### src/rtl/complex_alu_pipe.sv
// complex_alu_pipe: pipelined complex ALU (add/sub/mul/conj-mul/magsq/MAC) with Q-format scaling and saturation
module complex_alu_pipe #(
   parameter int W    = 16,
   parameter int FRAC = 0,
   parameter int SAT  = 1
) (
   input  logic           clk,
   input  logic           rst,
   input  logic           in_valid,
   output logic           in_ready,
   input  logic [3:0]     opcode,
   input  logic [2*W-1:0] operand1,
   input  logic [2*W-1:0] operand2,
   output logic           out_valid,
   input  logic           out_ready,
   output logic [2*W-1:0] result,
   output logic           out_ovf,
   output logic           out_err
);
   localparam int L = 2 * W + 2;
   logic                  en;
   logic                  s0_valid, s1_valid;
   logic [3:0]            s0_op, s1_op;
   logic [2*W-1:0]        s0_a, s0_b;
   logic [W-1:0]          ar, ai, br, bi, mr, mi;
   logic signed [2*W-1:0] arx, aix, mrx, mix;
   logic signed [2*W-1:0] p_rr, p_ii, p_ri, p_ir;
   logic [W:0]            s1_sr, s1_si;
   logic signed [L-1:0]   xrr, xii, xri, xir, pre_r, pre_i, sh_r, sh_i, v_r, v_i;
   logic [W:0]            c_r, c_i;
   logic [2*W-1:0]        acc;
   logic                  legal, add_op, mac_op, ld_acc;

   // narrows a full-precision value to W bits; MSB of the return flags out-of-range
   function automatic logic [W:0] clip(input logic signed [L-1:0] v);
      logic ovf;
      ovf = v[L-1:W-1] != {(L-W+1){v[W-1]}};
      return {ovf, (ovf && SAT != 0) ? {v[L-1], {(W-1){~v[L-1]}}} : v[W-1:0]};
   endfunction

   assign en       = ~out_valid | out_ready;
   assign in_ready = en & ~rst;
   assign {ar, ai} = s0_a;
   assign {br, bi} = s0_b;
   assign mr       = s0_op == 4'd4 ? ar : br;
   assign mi       = s0_op == 4'd4 ? ai : bi;
   assign arx      = {{W{ar[W-1]}}, ar};
   assign aix      = {{W{ai[W-1]}}, ai};
   assign mrx      = {{W{mr[W-1]}}, mr};
   assign mix      = {{W{mi[W-1]}}, mi};

   // operand capture so the multipliers are fed straight from flops
   always_ff @(posedge clk)
      if (rst) s0_valid <= 1'b0;
      else if (en) begin
         s0_valid <= in_valid;
         s0_op    <= opcode;
         s0_a     <= operand1;
         s0_b     <= operand2;
      end

   // four partial products (MAGSQ squares A by substituting B=A) and raw add/sub sums
   always_ff @(posedge clk)
      if (rst) s1_valid <= 1'b0;
      else if (en) begin
         s1_valid <= s0_valid;
         s1_op    <= s0_op;
         p_rr     <= arx * mrx;
         p_ii     <= aix * mix;
         p_ri     <= arx * mix;
         p_ir     <= aix * mrx;
         s1_sr    <= s0_op == 4'd1 ? {ar[W-1], ar} - {br[W-1], br} : {ar[W-1], ar} + {br[W-1], br};
         s1_si    <= s0_op == 4'd1 ? {ai[W-1], ai} - {bi[W-1], bi} : {ai[W-1], ai} + {bi[W-1], bi};
      end

   // combine products, scale, add accumulator for MAC, then narrow to W bits
   always_comb begin
      xrr    = {{2{p_rr[2*W-1]}}, p_rr};
      xii    = {{2{p_ii[2*W-1]}}, p_ii};
      xri    = {{2{p_ri[2*W-1]}}, p_ri};
      xir    = {{2{p_ir[2*W-1]}}, p_ir};
      pre_r  = (s1_op == 4'd3 || s1_op == 4'd4) ? xrr + xii : xrr - xii;
      pre_i  = s1_op == 4'd4 ? '0 : s1_op == 4'd3 ? xir - xri : xri + xir;
      sh_r   = pre_r >>> FRAC;
      sh_i   = pre_i >>> FRAC;
      add_op = s1_op < 4'd2;
      mac_op = s1_op == 4'd5;
      ld_acc = mac_op || s1_op == 4'd6;
      legal  = s1_op < 4'd7;
      v_r    = add_op ? {{(L-W-1){s1_sr[W]}}, s1_sr} : mac_op ? sh_r + {{(L-W){acc[2*W-1]}}, acc[2*W-1:W]} : sh_r;
      v_i    = add_op ? {{(L-W-1){s1_si[W]}}, s1_si} : mac_op ? sh_i + {{(L-W){acc[W-1]}}, acc[W-1:0]} : sh_i;
      c_r    = clip(v_r);
      c_i    = clip(v_i);
   end

   // registered outputs and accumulator; everything holds while the consumer stalls
   always_ff @(posedge clk)
      if (rst) begin
         out_valid <= 1'b0;
         result    <= '0;
         out_ovf   <= 1'b0;
         out_err   <= 1'b0;
         acc       <= '0;
      end else if (en) begin
         out_valid <= s1_valid;
         if (s1_valid) begin
            result  <= legal ? {c_r[W-1:0], c_i[W-1:0]} : '0;
            out_ovf <= legal & (c_r[W] | c_i[W]);
            out_err <= ~legal;
            if (ld_acc) acc <= {c_r[W-1:0], c_i[W-1:0]};
         end
      end
endmodule

### config.mk
export PLATFORM = ihp-sg13g2
export DESIGN_NAME = complex_alu_pipe
export DESIGN_NICKNAME = d
export VERILOG_FILES = /design/src/rtl/complex_alu_pipe.sv
export SDC_FILE = /design/constraint.sdc
export NUM_CORES = 2
export LEC_CHECK = 0
export BUFFER_PORTS_ARGS = -buffer_cell sg13g2_buf_2
export CORE_UTILIZATION = 55
export DETAILED_ROUTE_END_ITERATION = 8
export PLACE_DENSITY = 0.75
export SLEW_MARGIN = 10
export SYNTH_ARGS = -nofsm -noshare
export SYNTH_HDL_FRONTEND = slang
export SYNTH_SLANG_ARGS = --single-unit
### constraint.sdc
create_clock -name clk -period 9.4 [get_ports clk]
set_input_delay 2.35 -clock clk [delete_from_list [all_inputs] [get_ports clk]]
set_output_delay 2.35 -clock clk [all_outputs]
set_load 0.05 [all_outputs]
==> results.cfg <==
[sta]
hold_viol = 0
drv_fanout = 0
skew_ns = 0.0271
slew_headroom = 0.624
worstMarginPinSlew_ns = 0.942
setup_viol = 0
min_period_ns = 7.35
fmax_mhz = 136
finalSetupTns_ns = 0
rsz0062_at_grt = no
fin_crit_sh = 0.782
slew_viol_final = 0

[drt]
drc = 0
first_pass_iters = 5
routedWlPerCell_microns = 30.2
vias = 87300
drt-initial-drc-count = 8356
drt_wl_total_microns = 381000
vias_per_cell = 6.91
ant_nets = 0

[clock_network]
clock-root-buffer = buf_16
cts_setup_buffers = 0
tritoncts = done
clock_sinks = 303
cts_buffers = 48
ctsResizeCount = 0
clockBufferDepth = 3
cts.clk_slew.worst_paths_ns = 0.04
htree_levels = 3
clk_latency_ns = 0.32
cts_hold_buf = 0

[min_path]
holdPathStages = 2
worstHoldPathType = reg2reg
min-delay-start = p_ir[23]
min_to = p_ir[23]

[die]
start_util = 0.552
dieHeight_microns = 543
pin_count = 108
die_area_sq_mm = 0.295
fp.dieW_microns = 543
tapCellCount = 0
core-area_sq_mm = 0.257
rows = 134

[worst_setup_path]
arrival_ns = 7.54
crit_top_cell = xnor2_1
regToRegStartpoint = s0_op[2]
worstPathRequired_ns = 9.59
r2r-end = p_rr[31]
path_class = reg2reg
worst-path-buf-inv = 6
cp-end-kind = flop
cp_max_fo = 8
slowest_stage = nor2b_1
cp_slowest_stage_delay_ns = 0.45
reg2reg_depth = 40
startpoint_type = flop
path_delay_family = simple AND/OR/NAND/NOR gates
reg2reg_slack_ns = 2.05

[synthesis]
synth_ff_type = dfrbpq_1
synth-seq-cells = 303
ys.warnings.count = 1
synth_area_sq_mm = 0.142
post_synth.cell_area_avg_sq_um = 10.9
ys_seq_area_frac = 0.105
synth_cell_types = 42
synthCells = 13100

[flow_run]
maxCapViolations = 0

[global_routing]
groute.usage.overall = 0.161
grt_max_degree = 9
grt_pass1_wl_microns = 563000
grt_pass1_vias = 78400
antenna_found_initial = 1
grt_overflow = 0

[cells_and_area]
layout-drive-gt1-share = 0.0189
area_growth_pct = -3.00
diodes = 0
fin_nets = 12700

[placed_design]
portBuffers = 107
hpwl_microns = 324000
place_congestion = 0.627

[outcome]
status = complete, no violations
state kept, by name, summed over array words and instances, names as in the netlist:
register and flops:
s0_a 32, s0_valid 1, p_ir 32, p_rr 32, p_ii 32, s0_op 4, s0_b 32, out_ovf 1
s1_si 17, acc 32, s1_valid 1, out_err 1, s1_sr 17, result 32, s1_op 4, p_ri 32
out_valid 1
metrics by stage:
stage	cell area (sq um)	setup slack, ns	hold slack, ns	cells	utilization
floorplan	144000	3.80	0.261	13400	-
global placement	135000	2.57	0.275	12600	0.527
detailed placement	135000	2.33	0.279	12600	0.527
CTS	138000	2.29	0.286	12600	0.536
global route	138000	1.56	0.304	12600	0.536
finish	138000	2.05	0.284	12600	0.536
cells by family (layout without fill, tap and decap cells):
group                     count (synthesis)  in the layout  share of synthesized area
xor gates and xnor gates               2469           2469                      0.252
DFF                                     303            303                      0.105
buffers and inverters                  2075           1307                      0.122
AOI/OAI and AO/OA                      3153           3153                      0.219
muxes                                    80             80                     0.0102
and+or+nand+nor                        5007           5007                      0.292
other                                     1            303                  0.0000511
per-layer routing:
layer | GRT usage | wire (microns) | vias up
Metal1 | - | - | 41600
Metal2 | 0.365 | 160000 | 39000
Metal3 | 0.249 | 160000 | 6135
Metal4 | 0.0340 | 53000 | 538
Metal5 | 0.00783 | 8380 | -
layout by cell type, fill, tap and decap left out, types with 16 or more instances in the layout:
| cell type | Yosys | layout |
|---|---|---|
| xnor2_1 | 1944 | 1944 |
| nand2_1 | 1882 | 1882 |
| o21ai_1 | 1523 | 1523 |
| nor2_1 | 1135 | 1135 |
| a21oi_1 | 926 | 926 |
| buf_1 | 1195 | 775 |
| xor2_1 | 525 | 525 |
| nand3_1 | 374 | 374 |
| inv_1 | 371 | 371 |
| dfrbpq_1 | 303 | 303 |
| tiehi | 1 | 303 |
| and2_1 | 300 | 300 |
| nand2b_1 | 277 | 277 |
| a21o_1 | 246 | 246 |
| a22oi_1 | 246 | 246 |
| nor2b_1 | 198 | 198 |
| nor3_1 | 195 | 195 |
| or2_1 | 193 | 193 |
| a221oi_1 | 184 | 184 |
| nand4_1 | 125 | 125 |
| buf_2 | 314 | 107 |
| mux2_1 | 80 | 80 |
| nor4_1 | 67 | 67 |
| or3_1 | 58 | 58 |
| and3_1 | 57 | 57 |
| buf_16 | 14 | 50 |
| nand3b_1 | 44 | 44 |
| and4_1 | 36 | 36 |
| a21oi_2 | 26 | 26 |
| or4_1 | 16 | 16 |
final cells by class:
cell class / count / area [sq um]
timing repair buffer: 882 / 6600
multi-input combinational: 10700 / 110000
fill: 15600 / 119000
tie: 303 / 2200
inverter: 373 / 2030
sequential: 303 / 14800
clock buffer: 50 / 2270
clock inverter: 2 / 14.5
cells in the mapped netlist (8+ instances only):
library cell	n	area, sq um
a21o_1	246	3120
a21oi_1	926	8400
a21oi_2	26	377
a221oi_1	184	2670
a22oi_1	246	2670
and2_1	300	2720
and3_1	57	724
and4_1	36	523
buf_1	1195	8670
buf_16	14	635
buf_2	314	2850
buf_4	115	1670
buf_8	64	1510
dfrbpq_1	303	14800
inv_1	371	2020
mux2_1	80	1450
nand2_1	1882	13700
nand2_2	13	142
nand2b_1	277	2510
nand3_1	374	3390
nand3b_1	44	559
nand4_1	125	1360
nor2_1	1135	8240
nor2_2	8	87.1
nor2b_1	198	1800
nor3_1	195	1770
nor3_2	15	245
nor4_1	67	729
nor4_2	9	196
o21ai_1	1523	13800
or2_1	193	1750
or3_1	58	737
or4_1	16	232
xnor2_1	1944	28200
xor2_1	525	7620
tightest hold or removal path: cells and delay by family (launching register included):
kind	cells	cell delay, ns
AOI/OAI and AO/OA	1	0.04
DFF	1	0.17
and+or+nand+nor	1	0.04
worst max path at each step:
stage / start / end / cells after the start
floorplan: out_ready / in_ready / 8
global placement: s0_op[2] / p_ir[31] / 41
detailed placement: s0_op[2] / p_rr[31] / 40
CTS: s0_op[2] / p_rr[31] / 40
global route: s0_op[2] / p_rr[31] / 40
finish: s0_op[2] / p_rr[31] / 40
Power is not shown: default switching activity piles up to over one toggle a cycle in this logic, so the estimate is an artifact.
